## config.mk

```make
export PLATFORM = ihp-sg13g2
export DESIGN_NAME = avg_seq_ctrl
export DESIGN_NICKNAME = d
export VERILOG_FILES = /design/src/rtl/avg_seq_ctrl.sv
export SDC_FILE = /design/constraint.sdc
export NUM_CORES = 1
export LEC_CHECK = 0
export BUFFER_PORTS_ARGS = -buffer_cell sg13g2_buf_2
export CAP_MARGIN = 20
export CORE_AREA = 20 20 128 131
export CTS_CLUSTER_DIAMETER = 100
export DETAILED_ROUTE_END_ITERATION = 7
export DIE_AREA = 0 0 148 151
export GPL_TIMING_DRIVEN = 0
export MAX_ROUTING_LAYER = Metal4
export PLACE_DENSITY_LB_ADDON = 0.3
export SLEW_MARGIN = 10
export SYNTH_ARGS = -nofsm -noshare
export SYNTH_HDL_FRONTEND = slang
export SYNTH_SLANG_ARGS = --single-unit
```

## constraint.sdc

```tcl
create_clock -name clk -period 1.97 [get_ports clk]
set_clock_uncertainty 0.15 [all_clocks]
set_input_delay 0.197 -clock clk [delete_from_list [all_inputs] [get_ports clk]]
set_output_delay 0.197 -clock clk [all_outputs]
set_load 0.05 [all_outputs]
```

## src/rtl/avg_seq_ctrl.sv

```systemverilog
// Sequencing controller for a growing-block averager: gates samples into
// 2^n blocks, applies config only at block boundaries, and buffers one result.
module avg_seq_ctrl #(
    parameter int N      = 16,
    parameter int MAXLOG = 7
) (
    input  logic              clk,
    input  logic              rst_n,
    input  logic [2:0]        cfg_n_avgs,
    input  logic              cfg_wr,
    input  logic              start,
    input  logic              stop,
    input  logic              in_valid,
    input  logic [N-1:0]      in_data,
    output logic              avg_valid,
    output logic [N-1:0]      avg_x,
    output logic [2:0]        avg_n_avgs,
    input  logic              avg_new_dat,
    input  logic [N-1:0]      avg_y,
    output logic              out_valid,
    output logic [N-1:0]      out_data,
    input  logic              out_ready,
    output logic              busy,
    output logic [15:0]       blk_cnt,
    output logic              ovf
);

    typedef enum logic [1:0] {
        ST_IDLE  = 2'd0,
        ST_RUN   = 2'd1,
        ST_DRAIN = 2'd2
    } state_e;

    localparam logic [MAXLOG:0] ONE_L = {{MAXLOG{1'b0}}, 1'b1};

    // A zero length request is treated as the shortest legal block (2 samples).
    function automatic logic [2:0] clamp_n(input logic [2:0] v);
        return (v == 3'd0) ? 3'd1 : v;
    endfunction

    state_e              state_q, state_d;
    logic [MAXLOG-1:0]   cnt_q, cnt_d;
    logic [15:0]         blk_q, blk_d;
    logic [2:0]          n_q, n_d;
    logic [2:0]          pend_n_q, pend_n_d;
    logic                pend_v_q, pend_v_d;
    logic                avg_valid_q, avg_valid_d;
    logic [N-1:0]        avg_x_q, avg_x_d;
    logic                out_valid_q, out_valid_d;
    logic [N-1:0]        out_data_q, out_data_d;
    logic                ovf_q, ovf_d;

    logic                accept_s;
    logic                start_idle_s;
    logic                wrap_s;
    logic                boundary_s;
    logic [MAXLOG:0]     len_m1_s;
    logic                cand_v_s;
    logic [2:0]          cand_n_s;

    // Next-state logic for the FSM, counters, config staging and result buffer.
    always_comb begin
        state_d     = state_q;
        cnt_d       = cnt_q;
        blk_d       = blk_q;
        n_d         = n_q;
        pend_n_d    = pend_n_q;
        pend_v_d    = pend_v_q;
        avg_valid_d = 1'b0;
        avg_x_d     = avg_x_q;
        out_valid_d = out_valid_q;
        out_data_d  = out_data_q;
        ovf_d       = ovf_q;

        accept_s     = in_valid && (state_q != ST_IDLE);
        start_idle_s = start && (state_q == ST_IDLE);
        len_m1_s     = (ONE_L << n_q) - ONE_L;
        wrap_s       = accept_s && ({1'b0, cnt_q} == len_m1_s);
        // A boundary is either the wrap edge or an idle slot before a block starts.
        boundary_s   = wrap_s || ((cnt_q == {MAXLOG{1'b0}}) && !accept_s);
        cand_v_s     = cfg_wr || pend_v_q;
        cand_n_s     = cfg_wr ? clamp_n(cfg_n_avgs) : pend_n_q;

        case (state_q)
            ST_IDLE: begin
                if (start && !stop) begin
                    state_d = ST_RUN;
                end else begin
                    state_d = ST_IDLE;
                end
            end
            ST_RUN: begin
                if (stop) begin
                    if ((cnt_q == {MAXLOG{1'b0}}) && !accept_s) begin
                        state_d = ST_IDLE;
                    end else begin
                        state_d = ST_DRAIN;
                    end
                end else begin
                    state_d = ST_RUN;
                end
            end
            ST_DRAIN: begin
                if (wrap_s) begin
                    state_d = ST_IDLE;
                end else begin
                    state_d = ST_DRAIN;
                end
            end
            default: begin
                state_d = ST_IDLE;
            end
        endcase

        if (start_idle_s) begin
            cnt_d = {MAXLOG{1'b0}};
            blk_d = 16'd0;
        end else if (accept_s) begin
            if (wrap_s) begin
                cnt_d = {MAXLOG{1'b0}};
                blk_d = blk_q + 16'd1;
            end else begin
                cnt_d = cnt_q + {{(MAXLOG-1){1'b0}}, 1'b1};
                blk_d = blk_q;
            end
        end else begin
            cnt_d = cnt_q;
            blk_d = blk_q;
        end

        if (cand_v_s && boundary_s) begin
            n_d      = cand_n_s;
            pend_v_d = 1'b0;
        end else if (cfg_wr) begin
            pend_n_d = clamp_n(cfg_n_avgs);
            pend_v_d = 1'b1;
        end else begin
            pend_v_d = pend_v_q;
        end

        if (accept_s) begin
            avg_valid_d = 1'b1;
            avg_x_d     = in_data;
        end else begin
            avg_valid_d = 1'b0;
        end

        if (start_idle_s) begin
            ovf_d = 1'b0;
        end else begin
            ovf_d = ovf_q;
        end

        // One-entry buffer: a held, unaccepted result blocks the new one.
        if (avg_new_dat) begin
            if (!out_valid_q || out_ready) begin
                out_valid_d = 1'b1;
                out_data_d  = avg_y;
            end else begin
                ovf_d = 1'b1;
            end
        end else if (out_valid_q && out_ready) begin
            out_valid_d = 1'b0;
        end else begin
            out_valid_d = out_valid_q;
        end
    end

    // State and datapath registers with synchronous active-low reset.
    always_ff @(posedge clk) begin
        if (!rst_n) begin
            state_q     <= ST_IDLE;
            cnt_q       <= {MAXLOG{1'b0}};
            blk_q       <= 16'd0;
            n_q         <= 3'd1;
            pend_n_q    <= 3'd0;
            pend_v_q    <= 1'b0;
            avg_valid_q <= 1'b0;
            avg_x_q     <= {N{1'b0}};
            out_valid_q <= 1'b0;
            out_data_q  <= {N{1'b0}};
            ovf_q       <= 1'b0;
        end else begin
            state_q     <= state_d;
            cnt_q       <= cnt_d;
            blk_q       <= blk_d;
            n_q         <= n_d;
            pend_n_q    <= pend_n_d;
            pend_v_q    <= pend_v_d;
            avg_valid_q <= avg_valid_d;
            avg_x_q     <= avg_x_d;
            out_valid_q <= out_valid_d;
            out_data_q  <= out_data_d;
            ovf_q       <= ovf_d;
        end
    end

    assign avg_valid  = avg_valid_q;
    assign avg_x      = avg_x_q;
    assign avg_n_avgs = n_q;
    assign out_valid  = out_valid_q;
    assign out_data   = out_data_q;
    assign busy       = (state_q != ST_IDLE);
    assign blk_cnt    = blk_q;
    assign ovf        = ovf_q;

endmodule

```

## ihp-sg13g2_excerpts/config.mk

```make
# From ihp-sg13g2/config.mk (excerpt)
# The design's config.mk overrides what is set with ?=.
export DONT_USE_CELLS += \
sg13g2_lgcp_1 \
sg13g2_sighold \
sg13g2_slgcp_1 \
sg13g2_dfrbp_2
export IO_PLACER_V ?= Metal2
export IO_PLACER_H ?= Metal3
export CORE_MARGIN ?= 17.5
export PLACE_DENSITY ?= 0.65
export MIN_ROUTING_LAYER    ?= Metal2
export MAX_ROUTING_LAYER    ?= Metal5
```

## ihp-sg13g2_excerpts/tech.lef

```lef
# From ihp-sg13g2/lef/sg13g2_tech.lef (excerpt)
LAYER Metal2
  TYPE ROUTING ;
  DIRECTION VERTICAL ;
  PITCH 0.48 ;
  WIDTH 0.20 ;
END Metal2
LAYER Metal3
  TYPE ROUTING ;
  DIRECTION HORIZONTAL ;
  PITCH 0.42 ;
  WIDTH 0.20 ;
END Metal3
LAYER Metal4
  TYPE ROUTING ;
  DIRECTION VERTICAL ;
  PITCH 0.48 ;
  WIDTH 0.20 ;
END Metal4
LAYER Metal5
  TYPE ROUTING ;
  DIRECTION HORIZONTAL ;
  PITCH 0.42 ;
  WIDTH 0.20 ;
END Metal5
# From ihp-sg13g2/lef/sg13g2_stdcell.lef (excerpt)
SITE CoreSite
  CLASS CORE ;
  SIZE 0.48 BY 3.78 ;
END CoreSite
```

## ihp-sg13g2_excerpts/setRC.tcl

```tcl
# From ihp-sg13g2/setRC.tcl (excerpt)
# Resistance in kohm and capacitance in pF, per um of wire. Final timing uses extracted values instead.
set_layer_rc -layer Metal2 -resistance 2.53519E-03 -capacitance 1.69121E-04
set_layer_rc -layer Metal3 -resistance 1.54329E-03 -capacitance 1.82832E-04
set_layer_rc -layer Metal4 -resistance 6.31424E-04 -capacitance 1.66454E-04
set_layer_rc -layer Metal5 -resistance 6.84051E-04 -capacitance 8.57431E-05
set_wire_rc -signal -resistance 2.07259E-03 -capacitance 1.73072E-04
set_wire_rc -clock -resistance 2.48603E-03 -capacitance 1.44812E-04
```

## ihp-sg13g2_excerpts/cells.lib

```liberty
/* Excerpt of the cell library that the flow read, with its values unchanged. It holds, for a
   selection of cell families, the type with the most instances after synthesis of the first run.
   Some cells of the worst setup path after layout of the first run are included. Some of that
   path's arcs have their delay table, in full. Further tables are examples, with their first few
   index points only. Other cells, attributes and tables are omitted. */
/* ihp-sg13g2/lib/sg13g2_stdcell_typ_1p20V_25C.lib */
library (sg13g2_stdcell_typ_1p20V_25C) {
  delay_model : table_lookup;
  capacitive_load_unit (1,pf);
  leakage_power_unit : "1pW";
  time_unit : "1ns";
  voltage_unit : "1V";
  input_threshold_pct_fall : 50;
  input_threshold_pct_rise : 50;
  nom_temperature : 25;
  nom_voltage : 1.2;
  output_threshold_pct_fall : 50;
  output_threshold_pct_rise : 50;
  slew_lower_threshold_pct_fall : 20;
  slew_lower_threshold_pct_rise : 20;
  slew_upper_threshold_pct_fall : 80;
  slew_upper_threshold_pct_rise : 80;
  operating_conditions (sg13g2_stdcell_typ_1p20V_25C) {
    process : 1;
    temperature : 25;
    voltage : 1.2;
  }
  power_lut_template (POWER_7x7ds1) {
    variable_1 : input_transition_time;
    variable_2 : total_output_net_capacitance;
  }
  lu_table_template (TIMING_DELAY_7x7ds1) {
    variable_1 : input_net_transition;
    variable_2 : total_output_net_capacitance;
  }
  power_lut_template (passive_POWER_7x1ds1) {
    variable_1 : input_transition_time;
  }
  cell (sg13g2_a21oi_1) {
    area : 9.072;
    cell_leakage_power : 114.477;
    pin (Y) {
      direction : "output";
      function : "!((A1*A2)+B1)";
    }
    pin (A1) {
      direction : "input";
      capacitance : 0.00301392;
      rise_capacitance : 0.00298592;
      fall_capacitance : 0.00304192;
    }
    pin (A2) {
      direction : "input";
      capacitance : 0.00304949;
      rise_capacitance : 0.00309582;
      fall_capacitance : 0.00300316;
    }
    pin (B1) {
      direction : "input";
      capacitance : 0.00287829;
      rise_capacitance : 0.0029488;
      fall_capacitance : 0.00280779;
    }
  }
  cell (sg13g2_and2_1) {
    area : 9.072;
    cell_leakage_power : 137.61;
    pin (X) {
      direction : "output";
      function : "(A*B)";
    }
    pin (A) {
      direction : "input";
      capacitance : 0.00254256;
      rise_capacitance : 0.00254437;
      fall_capacitance : 0.00254074;
    }
    pin (B) {
      direction : "input";
      capacitance : 0.00253612;
      rise_capacitance : 0.0025895;
      fall_capacitance : 0.00248274;
    }
  }
  cell (sg13g2_buf_2) {
    area : 9.072;
    pin (X) {
      direction : "output";
      function : "A";
      timing () {
        related_pin : "A";
        timing_sense : positive_unate;
        timing_type : combinational;
        cell_rise (TIMING_DELAY_7x7ds1) {
          index_1 ("0.0186, 0.0966, 0.174, 0.3294, 0.6408, 1.263, 2.5074");
          index_2 ("0.001, 0.0468, 0.078, 0.1296, 0.216, 0.36, 0.6");
          values ( \
            "0.0560683, 0.126202, 0.169967, 0.241918, 0.362315, 0.562233, 0.895548", \
            "0.0935084, 0.164723, 0.20844, 0.280341, 0.400506, 0.601202, 0.934418", \
            "0.117733, 0.190429, 0.234213, 0.306203, 0.42641, 0.626761, 0.960431", \
            "0.152792, 0.229717, 0.272788, 0.344359, 0.46425, 0.664215, 0.997503", \
            "0.200937, 0.287749, 0.330368, 0.401223, 0.520785, 0.719891, 1.05289", \
            "0.26609, 0.368462, 0.411913, 0.48229, 0.601108, 0.800279, 1.13212", \
            "0.354724, 0.48041, 0.528316, 0.600564, 0.719995, 0.917843, 1.24889" \
          );
        }
      }
    }
    pin (A) {
      direction : "input";
      capacitance : 0.00261926;
      rise_capacitance : 0.002663;
      fall_capacitance : 0.00257552;
    }
  }
  cell (sg13g2_dfrbpq_1) {
    area : 48.9888;
    cell_leakage_power : 510.516;
    pin (Q) {
      direction : "output";
      function : "IQ";
    }
    pin (CLK) {
      direction : "input";
      capacitance : 0.00276968;
      rise_capacitance : 0.00296935;
      fall_capacitance : 0.00253673;
      internal_power () {
        rise_power (passive_POWER_7x1ds1) {
          index_1 ("0.0186, 0.0966, 0.174");
          values ( \
            "0.0110468, 0.0106605, 0.0106869" \
          );
        }
      }
    }
    pin (D) {
      direction : "input";
      capacitance : 0.00141962;
      rise_capacitance : 0.00140953;
      fall_capacitance : 0.00142972;
    }
    pin (RESET_B) {
      direction : "input";
      capacitance : 0.00508666;
      rise_capacitance : 0.00509659;
      fall_capacitance : 0.00507838;
    }
    ff (IQ,IQN) {
      clear : "RESET_B'";
      clocked_on : "CLK";
      next_state : "D";
    }
  }
  cell (sg13g2_nand2_1) {
    area : 7.2576;
    cell_leakage_power : 81.2456;
    pin (Y) {
      direction : "output";
      function : "!(A*B)";
      internal_power () {
        related_pin : "B";
        rise_power (POWER_7x7ds1) {
          index_1 ("0.0186, 0.0966");
          index_2 ("0.001, 0.0234, 0.039");
          values ( \
            "0.00191815, 0.00206323, 0.00203896", \
            "0.00176814, 0.00192937, 0.00193448" \
          );
        }
      }
    }
    pin (A) {
      direction : "input";
      capacitance : 0.00288593;
      rise_capacitance : 0.00292764;
      fall_capacitance : 0.00284422;
    }
    pin (B) {
      direction : "input";
      capacitance : 0.00297812;
      rise_capacitance : 0.00309603;
      fall_capacitance : 0.0028602;
    }
  }
  cell (sg13g2_nand3_1) {
    area : 9.072;
    pin (Y) {
      direction : "output";
      function : "!(A*B*C)";
      timing () {
        related_pin : "A";
        timing_sense : negative_unate;
        timing_type : combinational;
        cell_fall (TIMING_DELAY_7x7ds1) {
          index_1 ("0.0186, 0.0966, 0.174, 0.3294, 0.6408, 1.263, 2.5074");
          index_2 ("0.001, 0.0234, 0.039, 0.0648, 0.108, 0.18, 0.3");
          values ( \
            "0.0439296, 0.180243, 0.273306, 0.426913, 0.684112, 1.11264, 1.82685", \
            "0.0694206, 0.217081, 0.310674, 0.464647, 0.722055, 1.15111, 1.86538", \
            "0.0856332, 0.252329, 0.347774, 0.502035, 0.759518, 1.18809, 1.90242", \
            "0.108146, 0.311207, 0.416124, 0.575859, 0.834069, 1.2623, 1.97746", \
            "0.140848, 0.401689, 0.527262, 0.708536, 0.98259, 1.41476, 2.12781", \
            "0.187646, 0.531913, 0.692326, 0.915855, 1.23504, 1.70455, 2.43509", \
            "0.254861, 0.712685, 0.926169, 1.21319, 1.61689, 2.17871, 2.99382" \
          );
        }
      }
    }
    pin (A) {
      direction : "input";
      capacitance : 0.00287977;
      rise_capacitance : 0.00291574;
      fall_capacitance : 0.0028438;
    }
    pin (B) {
      direction : "input";
      capacitance : 0.00300949;
      rise_capacitance : 0.00311491;
      fall_capacitance : 0.00290407;
    }
    pin (C) {
      direction : "input";
      capacitance : 0.00297917;
      rise_capacitance : 0.00310025;
      fall_capacitance : 0.00285809;
    }
  }
  cell (sg13g2_nor2_1) {
    area : 7.2576;
    cell_leakage_power : 82.9235;
    pin (Y) {
      direction : "output";
      function : "!(A+B)";
    }
    pin (A) {
      direction : "input";
      capacitance : 0.00304068;
      rise_capacitance : 0.00301218;
      fall_capacitance : 0.00306918;
    }
    pin (B) {
      direction : "input";
      capacitance : 0.00291906;
      rise_capacitance : 0.00299277;
      fall_capacitance : 0.00284534;
    }
  }
}
```

# Cells and area after synthesis of the first run, for the excerpt's cell types
# synth_cell_usage
cell_type	count	area_um2
dfrbpq_1	67	3282.2
nand2_1	46	333.8
nor2_1	31	225.0
and2_1	30	272.2
a21oi_1	28	254.0
nand3_1	10	90.7
buf_2	1	9.1
other types (25)	131	1553.1
total	344	6020.1

# Worst setup path after layout of the first run, arc by arc
# Extracted parasitics: loads include the wires, and delays are computed at the effective capacitance, not at the whole load.
# layout_launch
kind	flip-flop to flip-flop
launch_clk_at_ns	0.3277
# layout_arcs
cell_type	pins	edge_in_out	wire_delay_in_ns	in_slew_ns	fanout	load_cap_pF	cell_delay_ns	t_out_ns
dfrbpq_1	CLK to Q	rise to rise	0.0000	0.0317	5	0.0277	0.2396	0.5673
nor2_2	B to Y	rise to fall	0.0002	0.1180	4	0.0183	0.0819	0.6494
nor2b_1	A to Y	fall to rise	0.0002	0.0567	1	0.0038	0.0641	0.7137
buf_2	A to X	rise to rise	0.0000	0.0560	2	0.0144	0.0947	0.8084
buf_2	A to X	rise to rise	0.0001	0.0409	8	0.0429	0.1307	0.9392
and4_1	C to X	rise to rise	0.0005	0.0962	4	0.0192	0.2316	1.1713
nand3_1	A to Y	rise to fall	0.0002	0.1014	2	0.0083	0.1188	1.2903
buf_1	A to X	fall to fall	0.0001	0.1044	3	0.0125	0.1164	1.4068
buf_1	A to X	fall to fall	0.0000	0.0487	8	0.0392	0.1562	1.5631
mux2_1	S to X	fall to fall	0.0002	0.1262	1	0.0058	0.1615	1.7248
nor3_1	A to Y	fall to rise	0.0001	0.0426	1	0.0056	0.1253	1.8502
# layout_capture
arrival_time_ns	1.8502
t_required_ns	2.0107
path_slack_ns	0.1605

==> results of run 1 <==
## cells in the mapped netlist (2+ instances only)
cell type   n  area [um2]
dfrbpq_1   67        3282
nand2_1    46       333.8
nor2_1     31       225.0
and2_1     30       272.2
a21oi_1    28       254.0
mux2_1     25       453.6
buf_1      14       101.6
o21ai_1    12       108.9
inv_1      10       54.43
nand3_1    10       90.72
xnor2_1    10       145.2
nand4_1     8       87.09
nor2b_1     7       63.50
a21o_1      5       63.50
and4_1      5       72.58
nand2b_1    5       45.36
or2_1       5       45.36
nor3_1      4       36.29
nor4_1      3       32.66
or3_1       3       38.10
xor2_1      3       43.55
a221oi_1    2       29.03
and3_2      2       25.40
## kinds of logic after synthesis
| group | Yosys count | share of synthesized area, % |
|---|---|---|
| simple gates | 165 | 24.20 |
| buf+inv | 25 | 2.743 |
| xor+xnor | 13 | 3.134 |
| mux | 25 | 7.535 |
| flops | 67 | 54.52 |
| compound gates | 48 | 7.745 |
| other cells | 1 | 0.1206 |
## critical path: cells and delay by family, from the launching register on
kind / cells / cell delay [ps]
buffers and inverters: 4 / 500
DFF: 1 / 240
and+or+nand+nor: 5 / 620
muxes: 1 / 160
## worst max path at each step
stage	slack, ps	from	end
floorplan	380	blk_cnt[2]$_SDFFE_PP0P_	blk_cnt[15]$_SDFFE_PP0P_
global placement	230	cnt_q[3]$_SDFFE_PP0P_	blk_cnt[14]$_SDFFE_PP0P_
detailed placement	80	state_q[0]$_SDFF_PN0_	blk_cnt[14]$_SDFFE_PP0P_
CTS	70	state_q[0]$_SDFF_PN0_	blk_cnt[14]$_SDFFE_PP0P_
global route	30	state_q[1]$_SDFF_PN0_	avg_n_avgs[0]$_SDFFE_PN1P_
finish	160	state_q[1]$_SDFF_PN0_	avg_n_avgs[0]$_SDFFE_PN1P_
## timing repair
item	4_1_cts	5_1_grt
endpoints found under the setup margin	0	7
hold endpoints to repair	39	0
resized for setup	0	1
hold buffers	40	0
setup buffers	0	2
## layer usage
| metal | up-vias | track usage, % |
|---|---|---|
| Metal1 | 1635 | - |
| Metal2 | 1391 | 26.25 |
| Metal3 | 83 | 11.64 |
| Metal4 | 0 | 0.2786 |
| Metal5 | - | - |
## registers in the layout (all words and copies together) (netlist names)
| register | cells |
|---|---|
| out_data | 16 |
| blk_cnt | 16 |
| avg_x | 16 |
| cnt_q | 7 |
| out_valid | 1 |
| pend_n_q | 3 |
| avg_n_avgs | 3 |
| ovf | 1 |
| state_q | 2 |
| pend_v_q | 1 |
| avg_valid | 1 |
## cell type report
class | instances | share of cell area [%]
sequential | 67 | 38.17
multi-input combinational | 251 | 29.84
timing repair buffer | 151 | 19.03
tie | 67 | 5.655
clock buffer | 17 | 4.558
buffer | 15 | 1.287
clock inverter | 13 | 0.8230
inverter | 10 | 0.6330
## power by group through the flow
stage / registers (uW) / clock network (uW) / logic, uW
floorplan: 1980 / 0 / 115
global placement: 1920 / 0 / 251
detailed placement: 1920 / 0 / 261
CTS: 1900 / 1040 / 311
global route: 1910 / 1100 / 343
finish: 1910 / 1030 / 319
## per-stage QoR
stage	instance area, um2	hold slack [ps]	util [%]	power [uW]
after floorplan	6499	107.1	-	2091
after global placement	7370	121.1	64.76	2171
after detailed placement	7464	135.3	65.59	2184
after CTS	8580	30.77	75.40	3256
after global routing	8598	44.01	75.56	3354
final	8598	55.35	75.56	3250
==> results.toml, run 1 <==
[synth]
synth.yosys.seq_area_share_pct = 54.52
yosys_most_used_dff = "dfrbpq_1"
ys_ff_latch = 67
ys_types = 32
ys_warn_count = 1
netlist_instances = 344
syn-mean-instance-area_um2 = 17.50
netlist_area_mm2 = 0.006020

[sta]
setup_tns_ps = 0
fin_crit_sh_pct = 91.85
worstMarginPinSlew_ps = 384.4
setup_violations = 0
hold_viol = 0
drv_fanout = 1
grt_setup_unrepaired = "false"
fmax_mhz = 552.6
setup_slack_ps = 160.5
slew_viol_final = 0
period_minus_slack_ps = 1810
relSlewSlack_pct = 84.67

[pwr]
p_int_uw = 2660
p_seq_share_pct = 58.6
swShare_pct = 18.16
comb_power_share_pct = 9.8
max-vdd-ir-drop_mv = 4.026
power_density_mw_per_mm2 = 378.0
power_leakage_uw = 0.2395
p_clk_share_pct = 31.6
p_sw_uw = 590.4

[placement]
dpl.cell_count = 519
dp_hpwl_um = 9990
post-place-ws_ps = 84.47
globalplace.congestion = 0.6887
portBuffers = 96

[critical_path]
critPathMaxStageDelay_ps = 240
cp.required_ps = 2010
critical_path.cell_chain = "nor2_2 > nor2b_1 > buf_2 > buf_2 > and4_1 > nand3_1 > buf_1 > buf_1 > mux2_1 > nor3_1"
crit_type = "reg -> reg"
end_kind = "flip-flop"
rr_endpoint = "avg_n_avgs[0]$_SDFFE_PN1P_"
r2r_slack_ps = 160
cp_max_fo = 8
cp_data_arrival_time_ps = 1850
worst_path_max_delay_cell = "dfrbpq_1"
r2r-start = "state_q[1]$_SDFF_PN0_"
cp-start-kind = "flip-flop"
r2r_cells = 10

[run]
drv_cap = 0

[route]
wl_metal2_um = 8187
dr.pass1.iters = 4
via_per_inst = 5.261
drt_iter0_markers = 184
num_vias = 3109
top_layer = "Metal4"
wire_per_inst_um = 23.98
metal3_length_um = 5473
drcViolationCount = 0
detail-route-antenna-nets = 0
wl_metal4_um = 512
drt-total-wl_um = 14170

[hold_path]
whs_path_depth = 4
hold_start = "cfg_wr"
min_to = "avg_n_avgs[1]$_SDFFE_PN0P_"
hp-class = "in -> reg"

[finish]
fillCellCount = 481
seq_area_mm2 = 0.003282
syn_to_final_growth_pct = 42.83
stdcell_count = 591
drive_gt1_share_pct = 20.47
finalNetCount = 623
final_cell_mix = "buf_2 (99), dfrbpq_1 (67), tiehi (67), nand2_1 (46), dlygate4sd3_1 (40)"
antenna-diode-count = 0
multi_input_area_mm2 = 0.002566
mostFrequentLayoutCell = "buf_2"

[clock_tree]
numCtsBuffers = 17
ctsRootBufferMaster = "buf_4"
numClockSinks = 67
cts_tree = "done"
path_clk_slew_ps = 30
cts_buffer_depth = 2
worstSkewPairLatency_ps = 330
htreeDepth = 4

[global_route]
grt_max_degree = 17
grt_pass1_vias = 3123
antenna_found_initial = 0
overflow = 0
track_usage_pct = 12.61
grt_first_pass_wirelength_um = 21920

[floorplanning]
coreArea_mm2 = 0.01138
die_y_um = 151
n_tap_cell = 0
row_count = 28
dieArea_mm2 = 0.02235
start_util_pct = 52.90
die_w_um = 148
boundaryPins = 98

[status]
violations = "max-fanout violations"
status = "finished with violations"
Power figures use the tool's default switching activity.
==> run 2, diff against run 1 <==
ABC_AREA = 1   (was not set)
CORE_AREA = 20 20 126 129   (was 20 20 128 131)
DIE_AREA = 0 0 146 149   (was 0 0 148 151)
MAX_ROUTING_LAYER = not set   (was Metal4)
==> results.toml, run 2 <==
[clock_tree]
numCtsBuffers = 17
cts_tree = "done"
numClockSinks = 67
ctsRootBufferMaster = "buf_4"
path_clk_slew_ps = 30
worstSkewPairLatency_ps = 330
cts_buffer_depth = 2
htreeDepth = 4

[critical_path]
cp-start-kind = "flip-flop"
rr_endpoint = "blk_cnt[2]$_SDFFE_PP0P_"
crit_end = "blk_cnt[2]$_SDFFE_PP0P_"
cp.required_ps = 2010
critPathMaxStageDelay_ps = 210
critPathTopFamily = "simple AND/OR/NAND/NOR gates"
r2r-start = "state_q[0]$_SDFF_PN0_"
r2r_cells = 14
end_kind = "flip-flop"
r2r_slack_ps = 180
cp_max_fo = 8
cp_num_cells = 14
worst_path_max_delay_cell = "dfrbpq_1"
critical_path.cell_chain = "inv_2 > nand2_2 > nand2_1 > buf_4 > buf_1 > a21oi_2 > o21ai_1 > nor3_2 > nand2_2 > buf_4 > buf_2 > nor2_2 > nor2_1 > nor3_1"
critPathBufInv = 5
crit_start = "state_q[0]$_SDFF_PN0_"
cp_data_arrival_time_ps = 1830
crit_type = "reg -> reg"

[sta]
setup_violations = 0
relSlewSlack_pct = 87.79
period_minus_slack_ps = 1786
grt_setup_unrepaired = "false"
hold_viol = 0
fmax_mhz = 559.8
slew_viol_final = 0
setup_tns_ps = 0
hold_ws_ps = 56.12
fin_crit_sh_pct = 90.67
worstMarginPinSlew_ps = 306.1
drv_fanout = 1

[finish]
mostFrequentLayoutCell = "buf_2"
drive_gt1_share_pct = 21.29
antenna-diode-count = 0
finalNetCount = 652
final_cell_mix = "buf_2 (98), inv_1 (80), dfrbpq_1 (67), tiehi (67), a21oi_1 (57)"
stdcell_count = 620
syn_to_final_growth_pct = 45.02
fillCellCount = 502

[floorplanning]
boundaryPins = 98
start_util_pct = 51.70
die_w_um = 146
dieArea_mm2 = 0.02175
coreArea_mm2 = 0.01118
die_y_um = 149
row_count = 28
n_tap_cell = 0

[route]
wire_per_inst_um = 22.22
detail-route-antenna-nets = 0
num_vias = 3267
via_per_inst = 5.269
wl_metal2_um = 7628
metal3_length_um = 5355
drt-total-wl_um = 13780
dr.pass1.iters = 4
drt_iter0_markers = 217
drcViolationCount = 0
top_layer = "Metal5"
wl_metal4_um = 770

[synth]
yosys_most_used_dff = "dfrbpq_1"
netlist_area_mm2 = 0.005779
yosys.area.top_type = "dfrbpq_1"
ys_types = 26
synth_top_area_share_pct = 56.80
netlist_instances = 371
ys_warn_count = 1
ys_ff_latch = 67
synth.yosys.seq_area_share_pct = 56.80
synth_common_cells = "dfrbpq_1 (67), inv_1 (67), a21oi_1 (57)"
syn-mean-instance-area_um2 = 15.58
synth_area_leaders = "dfrbpq_1 (57%), a21oi_1 (8.9%), o21ai_1 (7.5%), inv_1 (6.3%), nand2_1 (4.1%)"

[placement]
globalplace.congestion = 0.5405
dp_hpwl_um = 9732
dpl.cell_count = 547
portBuffers = 97

[run]
drv_cap = 0

[global_route]
grt_first_pass_wirelength_um = 21390
antenna_found_initial = 0
track_usage_pct = 8.919
overflow = 0
grt_max_degree = 17
grt_pass1_vias = 3215

[pwr]
power_uw = 3271
power_density_mw_per_mm2 = 390.3
power_leakage_uw = 0.2325
max-vdd-ir-drop_mv = 3.937

[status]
violations = "max-fanout violations"
status = "finished with violations"

[hold_path]
hp-class = "in -> reg"
==> run 2: cell types whose count changed in the layout (fill, tap and decap cells not counted), moves of 6 or more <==
cell,change
and2_1,-30
o21ai_1,+36
mux2_1,-25
inv_1,+57
nor3_1,+14
nor2_1,-6
nand2_1,-13
a21oi_1,+29
==> run 2: worst min-delay path, cell delays in order <==
cell and delay (ps):
buf_2 60, nand2_1 40, o21ai_1 70, o21ai_1 100, a21oi_1 30
==> run 2: kinds of logic after synthesis <==
kind of cell              after synthesis  synth area share [%]
AOI/OAI and AO/OA                     108                 17.17
and+or+nand+nor                       105                 15.57
buffers and inverters                  83                 8.571
DFF                                    67                 56.80
xor gates and xnor gates                7                 1.758
other                                   1                0.1256
==> run 2: routing by layer <==
metal | vias to the layer above | track usage (%)
Metal1 | 1680 | -
Metal2 | 1458 | 25.00
Metal3 | 127 | 11.99
Metal4 | 2 | 0.6098
Metal5 | - | 0
==> run 2: power by group <==
group | total (uW) | switching [uW] | internal, uW
Clock | 1030 | 398 | 630
Sequential | 1920 | 18.6 | 1900
Combinational | 323 | 200 | 123
==> run 2: layout make-up <==
cell class,instances,area [um2],area share [%]
clock buffers,17,391.9,4.676
multi-input cells,220,1994,23.79
plain buffers,13,108.9,1.299
tie cells,67,486.3,5.802
repair buffers,153,1660,19.81
flip-flops and latches,67,3282,39.16
inverters,70,386.5,4.611
clock inverters,13,70.76,0.8443
==> run 2: how the worst min path moves through the flow <==
stage,from,cells past startpoint,to,slack [ps]
after floorplan,stop,1,state_q[0]$_SDFF_PN0_,110
final,cfg_n_avgs[2],5,pend_n_q[2]$_SDFFE_PN0N_,60
after CTS,cfg_n_avgs[2],5,pend_n_q[2]$_SDFFE_PN0N_,40
after detailed placement,avg_x[14]$_SDFFE_PN0P_,2,avg_x[14]$_SDFFE_PN0P_,130
after global placement,avg_x[4]$_SDFFE_PN0P_,2,avg_x[4]$_SDFFE_PN0P_,130
after global routing,cfg_wr,3,pend_v_q$_SDFFE_PP0P_,50
==> run 2: timing repair <==
item | 4_1_cts | 5_1_grt
setup buffers | 0 | 2
resized for setup | 0 | 1
setup endpoints to repair | 0 | 7
hold buffers | 41 | 0
hold endpoints to repair | 39 | 0
==> run 2: per-stage QoR <==
step	area (um2)	setup slack (ps)	utilization, %
2_1_floorplan	6258	446.6	-
6_report	8381	183.8	74.98
3_5_place_dp	7232	132.0	64.71
3_3_place_gp	7138	469.6	63.86
5_1_grt	8381	50.27	74.98
4_1_cts	8364	103.4	74.84
==> run 3, diff against run 2 <==
ABC_AREA = not set   (was 1)
CORE_AREA = 20 20 128 131   (was 20 20 126 129)
DIE_AREA = 0 0 148 151   (was 0 0 146 149)
PLACE_DENSITY_LB_ADDON = 0.12   (was 0.3)
==> results.toml, run 3 (synthesized netlist as in run 1, its figures left out) <==
[clock_tree]
numClockSinks = 67
cts_tree = "done"
cts_buffer_depth = 2
worstSkewPairLatency_ps = 330
htreeDepth = 4
ctsRootBufferMaster = "buf_4"
path_clk_slew_ps = 30
numCtsBuffers = 17

[sta]
hold_viol = 0
period_minus_slack_ps = 1764
slew_viol_final = 0
relSlewSlack_pct = 84.09
setup_slack_ps = 205.6
drv_fanout = 1
setup_violations = 0
worstMarginPinSlew_ps = 398.9
setup_tns_ps = 0
grt_setup_unrepaired = "false"
fmax_mhz = 566.8
fin_crit_sh_pct = 89.56

[finish]
stdcell_count = 590
final_cell_mix = "buf_2 (99), dfrbpq_1 (67), tiehi (67), nand2_1 (46), dlygate4sd3_1 (40)"
mostFrequentLayoutCell = "buf_2"
finalNetCount = 622
syn_to_final_growth_pct = 42.83
drive_gt1_share_pct = 20.68
antenna-diode-count = 0

[route]
drcViolationCount = 0
metal3_length_um = 5402
drt-total-wl_um = 13780
drt_iter0_markers = 143
via_per_inst = 5.154
num_vias = 3041
dr.pass1.iters = 5
wire_per_inst_um = 23.35
wl_metal4_um = 227
wl_metal2_um = 8148
detail-route-antenna-nets = 0

[global_route]
track_usage_pct = 8.479
antenna_found_initial = 0
grt_max_degree = 17
overflow = 0
grt_pass1_vias = 3126
grt_first_pass_wirelength_um = 20790

[critical_path]
path_common_cell = "buf_2"
cp-start-kind = "flip-flop"
critPathTopFamily = "simple AND/OR/NAND/NOR gates"
rr_endpoint = "avg_n_avgs[1]$_SDFFE_PN0P_"
crit_type = "reg -> reg"
cp_data_arrival_time_ps = 1800
r2r-start = "state_q[0]$_SDFF_PN0_"
cp_max_fo = 8
end_kind = "flip-flop"
r2r_slack_ps = 210
r2r_cells = 10
critPathBufInv = 4
cp.required_ps = 2010
cp_num_cells = 10
critPathMaxStageDelay_ps = 230
critical_path.cell_chain = "nor2_2 > nor2b_1 > buf_2 > buf_2 > and4_1 > nand3_1 > buf_1 > buf_2 > a21o_1 > a221oi_1"
worst_path_max_delay_cell = "dfrbpq_1"

[floorplanning]
start_util_pct = 52.90
row_count = 28
boundaryPins = 98
dieArea_mm2 = 0.02235
coreArea_mm2 = 0.01138
die_w_um = 148
die_y_um = 151
n_tap_cell = 0

[status]
status = "finished with violations"
violations = "max-fanout violations"

[pwr]
p_clk_share_pct = 31.6
p_sw_uw = 589.6
swShare_pct = 18.14
power_leakage_uw = 0.2372
power_density_mw_per_mm2 = 378.0
max-vdd-ir-drop_mv = 4.155
comb_power_share_pct = 9.8
p_seq_share_pct = 58.6
p_int_uw = 2660

[placement]
portBuffers = 96
dp_hpwl_um = 9604
post-place-ws_ps = 111.5
dpl.cell_count = 519
globalplace.congestion = 0.5389

[hold_path]
min_to = "avg_x[0]$_SDFFE_PN0P_"
hp-class = "in -> reg"
whs_path_depth = 5
hold_start = "in_valid"

[run]
drv_cap = 0
[run 3: cell count changes in the layout (fill, tap and decap cells not counted), sizes merged, moves of 10 or more]
cell | previous run | this run
and2 | 0 | 30
inv | 83 | 23
mux2 | 0 | 25
a21oi | 59 | 28
nand2 | 36 | 46
o21ai | 48 | 12
nor3 | 20 | 5
[run 3: worst max path at each step]
stage                       startpoint                          to  slack, ps
6_report         state_q[0]$_SDFF_PN0_  avg_n_avgs[1]$_SDFFE_PN0P_        210
2_1_floorplan  blk_cnt[2]$_SDFFE_PP0P_    blk_cnt[15]$_SDFFE_PP0P_        380
5_1_grt          state_q[1]$_SDFF_PN0_  avg_n_avgs[1]$_SDFFE_PN0P_         40
3_3_place_gp     cnt_q[3]$_SDFFE_PP0P_    blk_cnt[14]$_SDFFE_PP0P_        220
4_1_cts          state_q[0]$_SDFF_PN0_  avg_n_avgs[1]$_SDFFE_PN0P_         90
3_5_place_dp     state_q[0]$_SDFF_PN0_  avg_n_avgs[1]$_SDFFE_PN0P_        110
[run 3: per-stage QoR]
step                utilization (%)  power [uW]  hold WS (ps)  cell area, um2
global placement              64.76        2173         124.3            7370
global route                  75.56        3346         44.68            8598
CTS                           75.11        3252        0.4208            8548
finish                        75.56        3250         42.98            8598
detailed placement            65.59        2182         132.9            7464
floorplan                         -        2091         107.1            6499
[run 3: layer usage]
| metal | vias to the layer above | part of all wire, % | track usage, % |
|---|---|---|---|
| Metal5 | - | 0 | 0 |
| Metal3 | 47 | 39 | 11.83 |
| Metal4 | 0 | 1.6 | 0 |
| Metal2 | 1356 | 59 | 23.76 |
| Metal1 | 1638 | - | - |
[run 3: cell type report]
| cell class | instances | area, um2 |
|---|---|---|
| Tie cell | 67 | 486.3 |
| Fill cell | 485 | 2781 |
| Multi-Input combinational cell | 251 | 2566 |
| Sequential cell | 67 | 3282 |
| Buffer | 15 | 110.7 |
| Inverter | 10 | 54.43 |
| Timing Repair Buffer | 150 | 1637 |
| Clock inverter | 13 | 70.76 |
| Clock buffer | 17 | 391.9 |
[run 3: timing repair]
| item | CTS | global route |
|---|---|---|
| hold buffers | 38 | 2 |
| endpoints found under the hold margin | 37 | 2 |
| gates resized for setup | 0 | 2 |
| setup endpoints to repair | 0 | 13 |
| setup buffers | 0 | 1 |
[run 3: power groups by stage]
stage	sequential [uW]	combinational, uW	clock (uW)
6_report	1910	318	1030
3_3_place_gp	1920	252	0
2_1_floorplan	1980	115	0
5_1_grt	1910	342	1100
3_5_place_dp	1920	260	0
4_1_cts	1900	309	1040
[run 3: tightest hold or removal path, delay by kind of cell]
kind	cells	cell delay, ps
AOI/OAI and AO/OA	1	50
buffers and inverters	2	130
and+or+nand+nor	2	110
